[src/rtl/prio_arbiter_pkg.sv]
// -----------------------------------------------------------------------------
// prio_arbiter_pkg
// Shared types and constants for the priority arbiter.
//   state_e : arbiter FSM states (IDLE, GRANT)
//   HOLD_W  : width of the hold_cnt output, which counts cycles a grant is held
// -----------------------------------------------------------------------------
package prio_arbiter_pkg;

  typedef enum logic {
    IDLE  = 1'b0,
    GRANT = 1'b1
  } state_e;

  localparam int HOLD_W = 8;

endpackage : prio_arbiter_pkg

[src/rtl/prio_pick.sv]
// -----------------------------------------------------------------------------
// prio_pick
// Purely combinational rotated priority search. It starts at i_start and walks
// downward, wrapping from index 0 to N-1. It reports the first set bit of
// i_vec.
// Ports:
//   i_vec   [N-1:0] : candidate vector
//   i_start [W-1:0] : first index examined (highest priority this cycle)
//   o_found         : 1 when i_vec has any bit set
//   o_idx   [W-1:0] : index of the winning bit (0 when nothing is found)
// -----------------------------------------------------------------------------
module prio_pick #(
  parameter  int N = 8,
  localparam int W = $clog2(N)
) (
  input  logic [N-1:0] i_vec,
  input  logic [W-1:0] i_start,
  output logic         o_found,
  output logic [W-1:0] o_idx
);

  logic [W-1:0] w_pos;

  // Search order is i_start, i_start-1, ..., 0, N-1, ... .
  // The first hit wins, so later positions are ignored once o_found is set.
  always_comb begin
    o_found = 1'b0;
    o_idx   = '0;
    w_pos   = i_start;
    for (int k = 0; k < N; k++) begin
      if (!o_found && i_vec[w_pos]) begin
        o_found = 1'b1;
        o_idx   = w_pos;
      end
      w_pos = (w_pos == '0) ? W'(N - 1) : w_pos - W'(1);
    end
  end

endmodule : prio_pick

[src/rtl/prio_arbiter.sv]
// -----------------------------------------------------------------------------
// prio_arbiter
// A two-state (IDLE/GRANT) arbiter with registered outputs.
// In IDLE, any request wins a grant on the next edge. A grant lasts until the
// owner raises done, or until it has been held MAX_HOLD cycles. When the hold
// limit ends a grant, preempt pulses for one cycle.
// Build option: define PRIO_ARBITER_ROUND_ROBIN_EN to replace fixed priority
// with a rotating pointer. The pointer moves to just below the last winner.
// Without the macro, index N-1 always has the highest priority.
// Ports:
//   clk, rst (async, active-high)
//   req        [N-1:0] : request vector
//   done               : owner releases the grant (only looked at in GRANT)
//   gnt_valid          : a grant is held
//   gnt_idx    [W-1:0] : granted index (keeps its last value while idle)
//   gnt_onehot [N-1:0] : one-hot grant, zero while idle
//   preempt            : one-cycle pulse when the hold limit ends a grant
//   hold_cnt   [7:0]   : cycles the current grant has been held
// -----------------------------------------------------------------------------
module prio_arbiter
  import prio_arbiter_pkg::*;
#(
  parameter  int N        = 8,
  parameter  int MAX_HOLD = 16,
  localparam int W        = $clog2(N)
) (
  input  logic              clk,
  input  logic              rst,
  input  logic [N-1:0]      req,
  input  logic              done,
  output logic              gnt_valid,
  output logic [W-1:0]      gnt_idx,
  output logic [N-1:0]      gnt_onehot,
  output logic              preempt,
  output logic [HOLD_W-1:0] hold_cnt
);

  localparam logic [W-1:0]      TOP_IDX  = W'(N - 1);
  localparam logic [HOLD_W-1:0] HOLD_LIM = HOLD_W'(MAX_HOLD);

  state_e              r_state, w_state_next;
  logic                r_gnt_valid, w_gnt_valid_next;
  logic [W-1:0]        r_gnt_idx, w_gnt_idx_next;
  logic [N-1:0]        r_gnt_onehot, w_gnt_onehot_next;
  logic                r_preempt, w_preempt_next;
  logic [HOLD_W-1:0]   r_hold_cnt, w_hold_cnt_next;

  logic                w_found;
  logic [W-1:0]        w_pick_idx;
  logic [W-1:0]        w_start;
  logic                w_hold_hit;

`ifdef PRIO_ARBITER_ROUND_ROBIN_EN
  logic [W-1:0]        r_ptr, w_ptr_next;
  assign w_start = r_ptr;
`else
  assign w_start = TOP_IDX;
`endif

  prio_pick #(.N(N)) u_pick (
    .i_vec   (req),
    .i_start (w_start),
    .o_found (w_found),
    .o_idx   (w_pick_idx)
  );

  assign w_hold_hit = (r_hold_cnt == HOLD_LIM);

  // State and output registers
  always_ff @(posedge clk or posedge rst) begin
    if (rst) begin
      r_state      <= IDLE;
      r_gnt_valid  <= 1'b0;
      r_gnt_idx    <= '0;
      r_gnt_onehot <= '0;
      r_preempt    <= 1'b0;
      r_hold_cnt   <= '0;
`ifdef PRIO_ARBITER_ROUND_ROBIN_EN
      r_ptr        <= TOP_IDX;
`endif
    end else begin
      r_state      <= w_state_next;
      r_gnt_valid  <= w_gnt_valid_next;
      r_gnt_idx    <= w_gnt_idx_next;
      r_gnt_onehot <= w_gnt_onehot_next;
      r_preempt    <= w_preempt_next;
      r_hold_cnt   <= w_hold_cnt_next;
`ifdef PRIO_ARBITER_ROUND_ROBIN_EN
      r_ptr        <= w_ptr_next;
`endif
    end
  end

  // Next-state logic
  always_comb begin
    w_state_next = r_state;
    case (r_state)
      IDLE:    if (w_found) w_state_next = GRANT;
      GRANT:   if (done || w_hold_hit) w_state_next = IDLE;
      default: w_state_next = IDLE;
    endcase
  end

  // Next values of the registered outputs.
  // done is checked before the hold limit, so a release on the limit cycle
  // never raises preempt.
  always_comb begin
    w_gnt_valid_next  = 1'b0;
    w_gnt_idx_next    = r_gnt_idx;
    w_gnt_onehot_next = '0;
    w_preempt_next    = 1'b0;
    w_hold_cnt_next   = '0;
`ifdef PRIO_ARBITER_ROUND_ROBIN_EN
    w_ptr_next        = r_ptr;
`endif
    case (r_state)
      IDLE: begin
        if (w_found) begin
          w_gnt_valid_next  = 1'b1;
          w_gnt_idx_next    = w_pick_idx;
          w_gnt_onehot_next = {{(N-1){1'b0}}, 1'b1} << w_pick_idx;
          w_hold_cnt_next   = HOLD_W'(1);
`ifdef PRIO_ARBITER_ROUND_ROBIN_EN
          w_ptr_next        = (w_pick_idx == '0) ? TOP_IDX : w_pick_idx - W'(1);
`endif
        end
      end
      GRANT: begin
        if (done) begin
          w_preempt_next = 1'b0;
        end else if (w_hold_hit) begin
          w_preempt_next = 1'b1;
        end else begin
          w_gnt_valid_next  = 1'b1;
          w_gnt_onehot_next = r_gnt_onehot;
          w_hold_cnt_next   = r_hold_cnt + HOLD_W'(1);
        end
      end
      default: ;
    endcase
  end

  assign gnt_valid  = r_gnt_valid;
  assign gnt_idx    = r_gnt_idx;
  assign gnt_onehot = r_gnt_onehot;
  assign preempt    = r_preempt;
  assign hold_cnt   = r_hold_cnt;

endmodule : prio_arbiter

[config.mk]
export PLATFORM = ihp-sg13g2
export DESIGN_NAME = prio_arbiter
export DESIGN_NICKNAME = d
export VERILOG_FILES = /design/src/rtl/prio_arbiter_pkg.sv /design/src/rtl/prio_pick.sv /design/src/rtl/prio_arbiter.sv
export SDC_FILE = /design/constraint.sdc
export NUM_CORES = 1
export LEC_CHECK = 0
export ABC_CLOCK_PERIOD_IN_PS = 2300
export BUFFER_PORTS_ARGS = -buffer_cell sg13g2_buf_2
export CAP_MARGIN = 20
export CORE_AREA = 18 18 96 99
export CTS_CLUSTER_DIAMETER = 120
export DETAILED_ROUTE_END_ITERATION = 8
export DIE_AREA = 0 0 114 117
export GPL_TIMING_DRIVEN = 0
export PLACE_DENSITY = 0.51
export SLEW_MARGIN = 25
export SYNTH_ARGS = -nofsm -noshare
export SYNTH_HDL_FRONTEND = slang
export SYNTH_SLANG_ARGS = --single-unit
[constraint.sdc]
create_clock -name clk -period 2.3 [get_ports clk]
set_input_delay 0.115 -clock clk [delete_from_list [all_inputs] [get_ports clk]]
set_output_delay 0.115 -clock clk [all_outputs]
set_load 0.1 [all_outputs]
# [Word level (Yosys, flattened, before mapping)]
# Index checks and enable logic that the tools add are counted.
[op_classes] add_sub_neg=1 n_eq_ne=2 shifts=1 n_mux=33 bitwise=1 n_reduce_logical=16
[ops] operator="$mux W8" n=5
[ops] operator="$pmux W8 S2" n=2
[ops] operator="$mux W3" n=8
[ops] operator="$mux W1" n=16
[ops] operator="$add A8 B1 Y8 const B" n=1
[ops] operator="$eq A8 B5 Y1 const B" n=1
[ops] operator="$shl A1 B3 Y8 const A" n=1
[ops] operator="$logic_and A1 B1 Y1" n=7
[ops] operator="$logic_not A1 Y1" n=7
[ops] operator="$pmux W1 S2" n=2
[ops] operator="$ne A3 B2 Y1 const B" n=1
[ops] operator="$reduce_and A2 Y1" n=1
[ops] operator="$logic_or A1 B1 Y1" n=1
[ops] operator="$not A1 Y1" n=1
[totals] register_bits=22

# [Longest topological paths before layout]
# Gate-level depths: netlist (run 1).
[logic_depth] depth_word=25 mapped_depth=5 ltp_nobuf=4

# [By module]
# Synthesis (run 1) repeated with hierarchy kept, for this count alone.
[unflattened] cells_unflattened=209 hier_area_um2=3285.7
[modules_own_cells] mod="prio_arbiter" n_inst=1 cells_each=91 area_each_um2=1741.8
[modules_own_cells] mod="prio_pick" n_inst=1 cells_each=118 area_each_um2=1543.8

# [Least setup slack after synthesis (run 1)]
# No wires, ideal clock.
[synth_path] path_type="register to register" start="register r_hold_cnt[1], in the netlist hold_cnt[1]" end="register r_hold_cnt[7], in the netlist hold_cnt[7]" arrival_time_ps=1102 required_time_ps=2175 slack_ps=1073 stages_incl_launch_ff=5 synth_period_minus_slack_ps=1227 path_cell_list="dfrbpq_1 > and4_1 > nand4_1 > xor2_1 > nor2_1"
[synth_between] elab_chain_cells=4
[synth_lines] element="start: declaration" line="prio_arbiter.sv:46" rtl="logic [HOLD_W-1:0] r_hold_cnt, w_hold_cnt_next;"
[synth_lines] element="start signal: assignment" line="prio_arbiter.sv:87" rtl="r_hold_cnt <= w_hold_cnt_next;"
[synth_lines] element="$add A8 B1 Y8 or $eq A8 B5 Y1 (tied branches)" line="prio_arbiter.sv:136, prio_arbiter.sv:67"
[synth_lines] element="$mux W8 (*)" line="prio_arbiter.sv:131" rtl="end else if (w_hold_hit) begin"
[synth_lines] element="$mux W8 (*)" line="prio_arbiter.sv:129" rtl="if (done) begin"
[synth_lines] element="$pmux W8 S2 (*)" line="prio_arbiter.sv:116" rtl="case (r_state)"
[synth_lines] element="net w_hold_cnt_next[7]" line="prio_arbiter.sv:46"
# Mark *: on every way through the listed nets, which the timed path passes. The rest lies on a longest branch.
# A chain may end at the register's enable or synchronous reset.

# [Worst setup path after layout (run 1)]
[layout_path] start="register r_hold_cnt[0], in the netlist hold_cnt[0]" end="register r_gnt_onehot[7], in the netlist gnt_onehot[7]"
[layout_between] elab_chain_cells=2
[layout_lines] element="$eq A8 B5 Y1" line="prio_arbiter.sv:67" rtl="assign w_hold_hit = (r_hold_cnt == HOLD_LIM);"
[layout_lines] element="$ne A3 B2 Y1 (no line)"
[layout_lines] element="end signal: assignment" line="prio_arbiter.sv:85" rtl="r_gnt_onehot <= w_gnt_onehot_next;"
[layout_lines] element="end: declaration" line="prio_arbiter.sv:44" rtl="logic [N-1:0] r_gnt_onehot, w_gnt_onehot_next;"
# Every way passes these cells.

==> results of run 1 <==
-- kinds of logic after synthesis --
group / count (synthesis) / share of synthesized area
buffers and inverters: 15 / 0.0573
AND/OR/NAND/NOR: 41 / 0.218
flip-flops: 21 / 0.591
XOR/XNOR: 7 / 0.0583
AO/OA/AOI/OAI: 14 / 0.0760
-- power by group --
| group | total (mW) | internal, mW | switching [mW] |
|---|---|---|---|
| clock | 0.166 | 0.0839 | 0.0815 |
| combinational | 0.393 | 0.0877 | 0.305 |
| sequential | 0.625 | 0.581 | 0.0438 |
| total | 1.18 | 0.753 | 0.431 |
-- through the flow --
stage          power [mW]  cells
2_1_floorplan       0.935     98
3_3_place_gp         1.02    129
3_5_place_dp         1.03    133
4_1_cts              1.20    141
5_1_grt              1.24    141
6_report             1.18    141
-- layout by cell type (no fill, tap or decap), drive strengths merged --
| master | Yosys | layout |
|---|---|---|
| a21o | 1 | 1 |
| a21oi | 2 | 2 |
| a22oi | 1 | 1 |
| and4 | 1 | 1 |
| buf | 1 | 41 |
| dfrbpq | 21 | 21 |
| inv | 14 | 17 |
| nand2 | 8 | 8 |
| nand2b | 4 | 4 |
| nand3 | 5 | 5 |
| nand3b | 1 | 1 |
| nand4 | 3 | 3 |
| nor2 | 11 | 11 |
| nor2b | 3 | 3 |
| nor3 | 1 | 1 |
| nor4 | 4 | 4 |
| o21ai | 10 | 10 |
| xnor2 | 3 | 3 |
| xor2 | 4 | 4 |
-- synth_stat cells, drive strengths merged --
library cell,instances
nand2b,4
xnor2,3
a21o,1
nor2b,3
and4,1
buf,1
dfrbpq,21
inv,14
xor2,4
nand3b,1
nor3,1
a22oi,1
nor4,4
nor2,11
nand2,8
nand4,3
o21ai,10
a21oi,2
nand3,5
-- worst register-to-register path, stage delays in order (launching register included) --
cell,delay [ps]
dfrbpq_1,240
nor4_1,210
nand4_1,190
nand2b_1,120
buf_8,100
buf_1,170
o21ai_1,90
-- final cells by class --
| type | instances | share of cell area |
|---|---|---|
| plain buffers | 1 | 0.0110 |
| clock buffers | 5 | 0.0339 |
| clock inverters | 3 | 0.00763 |
| inverters | 14 | 0.0356 |
| multi-input cells | 62 | 0.286 |
| flip-flops and latches | 21 | 0.481 |
| repair buffers | 35 | 0.145 |
-- state kept, by name, summed over array words and instances (netlist names) --
signal	flops
gnt_onehot	8
hold_cnt	8
gnt_idx	3
gnt_valid	1
preempt	1
-- metal layers --
layer	track usage	vias up	part of all wire
Metal5	0	-	0
Metal4	0	0	0.0020
Metal3	0.0728	2	0.53
Metal2	0.0835	340	0.47
Metal1	-	427	-
-- worst paths after layout --
check	to	slack, ps	start	cells after the start
setup / recovery	gnt_onehot[7]	1080	hold_cnt[0]	6
hold / removal	gnt_onehot[1]	100	req[1]	3
setup reg to reg	gnt_onehot[7]	1080	hold_cnt[0]	6
hold reg to reg	gnt_idx[2]	290	gnt_idx[2]	2
max in group asynchronous	hold_cnt[6]	1640	rst	4
min in group asynchronous	preempt	350	rst	3
==> qor.yml, run 1 <==
status:
  status: "finished clean"
placed_design:
  gp_congestion: 0.527
  place_ws_ps: 1050
  dp_hpwl_um: 2720
  placed_area_um2: 2050
  portBuffers: 31
layout:
  seqCellArea_um2: 1030
  utilization: 0.347
  antenna_cells: 0
  syn2layout_area_growth_pct: 22.9
  nFillCells: 433
  final_nets: 151
  drive_gt1_frac: 0.284
  fin_area_um2: 2140
  multi_input_area_um2: 613
timing:
  hold_viol: 0
  finalCriticalPeriod_ps: 1220
  rsz0062_at_grt: "false"
  skew_ps: 1.18
  finalSetupTns_ps: 0
  whs_ps: 101
  setup_slack_ps: 1080
  fmax_mhz: 818
  fin_crit_sh: 0.531
  drv_fanout: 0
  finalSetupViolCount: 0
  slew_viol_final: 0
  max_slew_margin: 0.902
  worst_slew_pin_slew_ps: 246
critical_path:
  cp-start-kind: "flip-flop"
  crit_buf_inv: 2
  cp.arrival_ps: 1290
  crit_fanout: 8
  critPathTopFamily: "simple AND/OR/NAND/NOR gates"
  critPathSlowestCell: "dfrbpq_1"
  critPathCaptureType: "flip-flop"
  cp_cell_sequence: "nor4_1 > nand4_1 > nand2b_1 > buf_8 > buf_1 > o21ai_1"
  critPathMaxStageDelay_ps: 240
  setup.worst_path.class: "reg2reg"
  crit_required_ps: 2370
cts:
  clock-sinks: 21
  h-tree-depth: 2
  clk_pin_slew_ps: 40
  clk_latency_ps: 190
  postCtsSetupBuffers: 0
  cts_tree: "done"
  ctsHoldBuffers: 0
  cts_buffers: 5
  cts_buffer_depth: 2
  clock-root-buffer: "buf_4"
  cts_resized: 0
route:
  drtAntennaViolNets: 0
  dr.pass1.iters: 4
  first_iter_violations: 54
  wl_metal2_um: 1600
  wl_per_cell_um: 24.4
  drc: 0
  wl_metal3_um: 1830
  wl_metal4_um: 7
  routed_via_density: 5.45
  routed_wl_um: 3440
  num_vias: 769
logic_synthesis:
  ys_warn_count: 1
  synthDistinctLibCells: 22
  synth.top_cell.area_share: 0.591
  syn_nets: 109
  synth_cells: 98
  syn-cell-area_um2: 1740
  synth_area_per_cell_um2: 17.8
  synthTopCellsByArea: "dfrbpq_1 59%, o21ai_1 5.2%, nor2_1 4.6%"
  synth_top_area_cell: "dfrbpq_1"
  ys_seq_area_frac: 0.591
  ys_seq_elements: 21
floorplan:
  dieArea_um2: 13300
  start_util: 0.282
  row_count: 21
  tap-cell-count: 0
  die_y_um: 117
  fp.dieW_um: 114
  pin_count: 32
  floorplan.core_area_um2: 6170
global_route:
  antenna_found_initial: 0
  grt_max_degree: 9
  grt.total_usage: 0.0390
  first_global_vias: 811
  grt_pass1_wl_um: 5490
  grt_overflow: 0
pwr:
  p_leak_nw: 255
  p_per_area_nw_per_um2: 553
  ir_drop_v: 0.00646
hold_path:
  worstHoldPathType: "in2reg"
job:
  cap_viol_max_count: 0
No activity file was read; power rests on OpenSTA's default activity.
==> run 2, diff against run 1 <==
--- a/config.mk
+++ b/config.mk
@@ -5,7 +5,7 @@
 export SDC_FILE = /design/constraint.sdc
 export NUM_CORES = 1
 export LEC_CHECK = 0
-export ABC_CLOCK_PERIOD_IN_PS = 2300
+export ABC_CLOCK_PERIOD_IN_PS = 1000
 export BUFFER_PORTS_ARGS = -buffer_cell sg13g2_buf_2
 export CAP_MARGIN = 20
 export CORE_AREA = 18 18 96 99
@@ -13,7 +13,7 @@
 export DETAILED_ROUTE_END_ITERATION = 8
 export DIE_AREA = 0 0 114 117
 export GPL_TIMING_DRIVEN = 0
-export PLACE_DENSITY = 0.51
+export PLACE_DENSITY = 0.53
 export SLEW_MARGIN = 25
 export SYNTH_ARGS = -nofsm -noshare
 export SYNTH_HDL_FRONTEND = slang
==> constraint.sdc (replaced) <==
create_clock -name clk -period 1 [get_ports clk]
set_input_delay 0.05 -clock clk [delete_from_list [all_inputs] [get_ports clk]]
set_output_delay 0.05 -clock clk [all_outputs]
set_load 0.1 [all_outputs]
==> run 2 against run 1 <==
Compared with the run above:
- maximum frequency rose by 28%
- worst setup slack got worse by 1000 ps
- utilization up 2.1 points
- combinational power rose to 2.6 times the previous value
- final cell count rose by 8.5%
- routed wire length rose by 6.5%
- count of clock-buffer cells in the layout stayed put
- first-iteration DRC count is 33% lower
- sequential cell count did not move
- clock skew hardly changed
- register-to-register slack got worse by 1000 ps
- sequential share of layout area is 2.1 points lower
==> qor.yml, run 2 (synthesis results as in run 1) <==
timing:
  whs_ps: 34.6  # -66.9 ps
  fmax_mhz: 1040  # +28%
  drv_fanout: 0  # unchanged
  hold_viol: 0  # unchanged
  rsz0062_at_grt: "true"
  finalSetupViolCount: 0  # unchanged
  setup_slack_ps: 41.5  # -1040 ps
  slew_viol_final: 0  # unchanged
  fin_crit_sh: 0.958  # +0.427
  finalCriticalPeriod_ps: 958  # -264 ps
  skew_ps: 1.67  # +0.486 ps
  max_slew_margin: 0.905  # +0.00373
  finalSetupTns_ps: 0  # unchanged
  worst_slew_pin_slew_ps: 237  # -9.34 ps
global_route:
  grt_overflow: 0  # unchanged
  grt_pass1_wl_um: 5650  # +3.0%
  grt_max_degree: 9  # unchanged
  antenna_found_initial: 0  # unchanged
  first_global_vias: 845  # +4.2%
  grt.total_usage: 0.0398  # +0.000852
job:
  cap_viol_max_count: 0  # unchanged
cts:
  cts_buffers: 5  # unchanged
  clk_latency_ps: 190  # about the same
  cts_buffer_depth: 2  # unchanged
  clock-root-buffer: "buf_4"
  clk_pin_slew_ps: 40  # about the same
  cts_tree: "done"
  h-tree-depth: 2  # unchanged
  ctsHoldBuffers: 0  # unchanged
  clock-sinks: 21  # unchanged
route:
  wl_metal2_um: 1890  # +18%
  routed_wl_um: 3660  # +6.5%
  routed_via_density: 5.29  # -2.9%
  wl_metal3_um: 1750  # -4.4%
  drc: 0  # unchanged
  wl_per_cell_um: 23.9  # -1.9%
  first_iter_violations: 36  # -33%
  wl_metal4_um: 18  # +160%
  dr.pass1.iters: 4  # unchanged
  drtAntennaViolNets: 0  # unchanged
  num_vias: 810  # +5.3%
critical_path:
  cp.arrival_ps: 1030  # -260 ps
  setup.worst_path.class: "reg2reg"
  worstSetupStartpoint: "hold_cnt[2]"
  cp_cell_sequence: "buf_2 > and4_1 > nand4_1 > xor2_1 > nor2_1"
  crit_buf_inv: 1  # -1
  reg2reg_from: "hold_cnt[2]"
  critPathMaxStageDelay_ps: 230  # about the same
  critPathCaptureType: "flip-flop"
  crit_required_ps: 1070  # -1300 ps
  cp-start-kind: "flip-flop"
  crit_fanout: 4  # -4
  critPathSlowestCell: "and4_1"
  critPathTopFamily: "simple AND/OR/NAND/NOR gates"
layout:
  utilization: 0.368  # +0.0215
  drive_gt1_frac: 0.340  # +0.0562
  fin_area_um2: 2270  # +6.2%
  mostFrequentLayoutCell: "buf_2"
  antenna_cells: 0  # unchanged
  layout_common_cells: "32 x buf_2, 17 x inv_1, 14 x buf_1, 12 x dfrbpq_1, 11 x nor2_1"
  syn2layout_area_growth_pct: 30.5
  final_nets: 163  # +7.9%
hold_path:
  hold_start: "req[1]"
  worstHoldPathType: "in2reg"
pwr:
  p_per_area_nw_per_um2: 1240  # +120%
  ir_drop_v: 0.00599  # -7.3%
  p_leak_nw: 251  # -1.7%
status:
  status: "finished clean"
floorplan:
  fp.dieW_um: 114  # unchanged
  tap-cell-count: 0  # unchanged
  die_y_um: 117  # unchanged
  row_count: 21  # unchanged
  dieArea_um2: 13300  # unchanged
  start_util: 0.282  # unchanged
  pin_count: 32  # unchanged
  floorplan.core_area_um2: 6170  # unchanged
placed_design:
  place_ws_ps: -155  # -1210 ps
  dp_hpwl_um: 2760  # +1.5%
  portBuffers: 31  # unchanged
  gp_congestion: 0.523  # -0.70%
  placed_area_um2: 2090  # +1.7%
run 2: stage by stage:
step | std cells | power [mW]
CTS | 151 | 2.84
detailed placement | 134 | 2.40
global placement | 129 | 2.38
global route | 153 | 2.95
finish | 153 | 2.83
floorplan | 98 | 2.18
run 2: worst paths after layout:
kind / endpoint / slack, ps / depth (start not counted)
min in group asynchronous: preempt / 190 / 3
worst max register to register: hold_cnt[7] / 40 / 5
max in group asynchronous: hold_cnt[4] / 510 / 4
worst min register to register: gnt_idx[2] / 290 / 2
worst min-delay path: gnt_onehot[1] / 30 / 3
worst max-delay path: hold_cnt[7] / 40 / 5
run 2: area by class of cell:
type / count / area (µm²)
fill: 422 / 3900
sequential: 21 / 1050
multi-input combinational: 62 / 624
timing repair buffer: 47 / 415
inverter: 14 / 76.2
clock buffer: 5 / 72.6
buffer: 1 / 23.6
clock inverter: 3 / 16.3
run 2: tightest hold or removal path: stages:
cell and delay [ps]:
buf_2 60, nand3_1 40, o21ai_1 40
run 2: routing by layer:
metal / GRT usage / up-vias / share of wire
Metal4: 0 / 0 / 0.0049
Metal5: 0 / - / 0
Metal1: - / 453 / -
Metal3: 0.0653 / 6 / 0.48
Metal2: 0.0967 / 351 / 0.52
run 2: what timing repair did:
item,4_1_cts,5_1_grt
gates cloned,0,0
setup buffers,9,2
gates resized for setup,2,1
pin swaps,1,0
setup endpoints to repair,8,9
run 2: where the power goes:
group          total, mW  switching [mW]  internal (mW)
logic               1.02           0.751          0.266
clock network      0.386           0.192          0.193
registers           1.43          0.0767           1.35
total               2.83            1.02           1.81
==> run 3, diff against run 2 <==
--- a/config.mk
+++ b/config.mk
@@ -5,6 +5,7 @@
 export SDC_FILE = /design/constraint.sdc
 export NUM_CORES = 1
 export LEC_CHECK = 0
+export ABC_AREA = 1
 export ABC_CLOCK_PERIOD_IN_PS = 1000
 export BUFFER_PORTS_ARGS = -buffer_cell sg13g2_buf_2
 export CAP_MARGIN = 20
==> run 3 against run 2 <==
Compared with the run above:
- register-to-register slack better by 40 ps
- maximum frequency is 4.9% higher
- cell area is 3.7% lower
- critical endpoint unchanged
- largest cell class unchanged
==> qor.yml, run 3 <==
route:
  wl_per_cell_um: 22.4  # -6.4%
  routed_via_density: 5.34  # +0.90%
  drtAntennaViolNets: 0  # unchanged
  dr.pass1.iters: 4  # unchanged
  first_iter_violations: 22  # -39%
  num_vias: 828  # +2.2%
  drc: 0  # unchanged
  routed_wl_um: 3470  # -5.2%
critical_path:
  worstSetupStartpoint: "hold_cnt[2]"
  critPathCaptureType: "flip-flop"
  critPathMaxStageDelay_ps: 200  # -30 ps
  critPathSlowestCell: "dfrbpq_2"
  cp-endpoint: "hold_cnt[7]"
  reg2reg_from: "hold_cnt[2]"
  cp.arrival_ps: 980  # -50 ps
  crit_fanout: 4  # unchanged
  reg2reg_to: "hold_cnt[7]"
  cp_cell_sequence: "nand3_1 > nor2b_2 > nand2_2 > nor2b_2 > nand2_2 > xnor2_1 > nor2_1"
  reg2reg_depth: 7  # +2
  worst-r2r-setup-slack_ps: 90  # +40 ps
  crit_required_ps: 1070  # about the same
  setup.worst_path.class: "reg2reg"
  cp-start-kind: "flip-flop"
cts:
  cts_buffer_depth: 2  # unchanged
  h-tree-depth: 2  # unchanged
  clock-root-buffer: "buf_4"
  ctsHoldBuffers: 0  # unchanged
  cts_buffers: 5  # unchanged
  clk_pin_slew_ps: 40  # about the same
  cts_tree: "done"
  clk_latency_ps: 190  # about the same
  clock-sinks: 21  # unchanged
timing:
  skew_ps: 2.74  # +1.07 ps
  fmax_mhz: 1090  # +4.9%
  finalSetupViolCount: 0  # unchanged
  rsz0062_at_grt: "true"
  hold_viol: 0  # unchanged
  setup_slack_ps: 86.1  # +44.6 ps
  worst_slew_pin_slew_ps: 232  # -5.10 ps
  slew_viol_final: 0  # unchanged
  drv_fanout: 0  # unchanged
  whs_ps: 42.7  # +8.17 ps
  fin_crit_sh: 0.914  # -0.0446
  finalSetupTns_ps: 0  # unchanged
  max_slew_margin: 0.908  # +0.00203
  finalCriticalPeriod_ps: 914  # -44.6 ps
layout:
  mostFrequentLayoutCell: "buf_2"
  final_nets: 165  # +1.2%
  nFillCells: 423  # +0.24%
  utilization: 0.355  # -0.0135
  drive_gt1_frac: 0.355  # +0.0150
  layout_common_cells: "32 x buf_2, 21 x inv_1, 15 x nand3_1, 15 x nand2_1, 12 x dfrbpq_1"
  antenna_cells: 0  # unchanged
  fin_area_um2: 2190  # -3.7%
  layout.cells.non_filler: 155  # +1.3%
  syn2layout_area_growth_pct: 25.3
floorplan:
  dieArea_um2: 13300  # unchanged
  die_y_um: 117  # unchanged
  pin_count: 32  # unchanged
  tap-cell-count: 0  # unchanged
  fp.dieW_um: 114  # unchanged
  floorplan.core_area_um2: 6170  # unchanged
  row_count: 21  # unchanged
  start_util: 0.283  # +0.000882
global_route:
  grt_overflow: 0  # unchanged
  grt_max_degree: 9  # unchanged
  grt_pass1_wl_um: 5500  # -2.7%
  antenna_found_initial: 0  # unchanged
  grt.total_usage: 0.0383  # -0.00147
  first_global_vias: 895  # +5.9%
logic_synthesis:
  synth_compound_area_frac: 0.0571  # -0.0189
  synthMuxAreaShare: 0  # unchanged
  syn_nets: 122  # +12%
  synthSimpleGateAreaFrac: 0.286  # +0.0679
  ys_seq_elements: 21  # unchanged
  synth_top_flop_cell: "dfrbpq_1"
  syn-cell-area_um2: 1750  # +0.31%
  synth_area_per_cell_um2: 15.7  # -11%
  yosys-top-cells-count: "21 x dfrbpq_1, 18 x inv_1, 17 x nand2_1"
  ys_warn_count: 1  # unchanged
  synth_cells: 111  # +13%
  synth.most_common_cell: "dfrbpq_1"
  synth.top_cell.area_share: 0.589  # -0.00185
  ys_seq_area_frac: 0.589  # -0.00185
  synthXorXnorAreaFrac: 0.00831  # -0.0500
  synth_top_area_cell: "dfrbpq_1"
  synthDistinctLibCells: 14  # -36%
  synth_comb_area_leader: "simple AND/OR/NAND/NOR gates"
  synthTopCellsByArea: "dfrbpq_1 59%, nand3_1 7.8%, nand2_1 7.1%"
pwr:
  ir_drop_v: 0.00699  # +17%
  p_per_area_nw_per_um2: 1250  # +0.71%
  p_leak_nw: 254  # +1.4%
  fin_total_pwr_mw: 2.74  # -3.0%
placed_design:
  placed_area_um2: 2070  # -0.61%
  place_ws_ps: -31.3  # +124 ps
  dp.cells: 146  # +9.0%
  gp_congestion: 0.494  # -5.5%
  portBuffers: 31  # unchanged
  dp_hpwl_um: 2850  # +3.2%
hold_path:
  worstHoldPathType: "in2reg"
status:
  status: "finished clean"
job:
  cap_viol_max_count: 0  # unchanged
==> run 3: cell types whose count changed in the layout (fill, tap and decap cells not counted), sizes merged, moves of 2 or more <==
cell,change
nand3,+10
a21oi,-2
inv,+4
xor2,-4
nor4,-4
nand2,+11
xnor2,-2
buf,-11
nor3,+6
nand2b,-4
nor2b,+2
nand4,-2
==> run 3: kinds of logic (layout without fill, tap and decap cells) <==
family          count (synthesis)  count (layout)
flops                          21              21
compound gates                 11              11
simple gates                   59              59
xor+xnor                        1               1
buf+inv                        19              63
==> run 3: per-layer routing <==
layer | share of wire | vias to the layer above | wire, µm | GRT usage
Metal1 | - | 460 | - | -
Metal2 | 0.51 | 364 | 1770 | 0.0832
Metal3 | 0.49 | 4 | 1680 | 0.0709
Metal4 | 0.0035 | 0 | 12 | 0
Metal5 | 0 | - | 0 | 0
==> run 3: how the worst min path moves through the flow <==
stage,slack [ps],startpoint,to,cells past startpoint
final,40,req[4],gnt_onehot[4],3
after CTS,40,req[4],gnt_onehot[4],3
after global placement,240,req[5],gnt_onehot[5],3
after detailed placement,250,req[4],gnt_onehot[4],3
after floorplan,150,req[5],gnt_onehot[5],2
after global routing,40,req[5],gnt_onehot[5],3
==> run 3: repair_timing <==
action                     4_1_cts  5_1_grt
pin swaps                        1        0
gates resized for setup          1        4
setup buffers                    1        0
setup endpoints to repair        7       14
cloned                           0        0
==> run 3: worst max-delay path, delay by kind of cell (launching register included) <==
kind	cells	cell delay, ps
and+or+nand+nor	6	510
DFF	1	200
xor gates and xnor gates	1	90
==> run 3: area by class of cell <==
class | instances | area (µm²) | share of cell area
buffer | 1 | 7.26 | 0.00331
clock buffer | 5 | 72.6 | 0.0331
clock inverter | 3 | 16.3 | 0.00746
inverter | 18 | 98.0 | 0.0447
multi-input combinational | 71 | 631 | 0.288
sequential | 21 | 1050 | 0.477
timing repair buffer | 36 | 319 | 0.146
==> run 3: power by group <==
part / switching (mW) / internal, mW / total [mW]
clock network: 0.192 / 0.193 / 0.385
logic: 0.744 / 0.180 / 0.924
registers: 0.0758 / 1.36 / 1.43
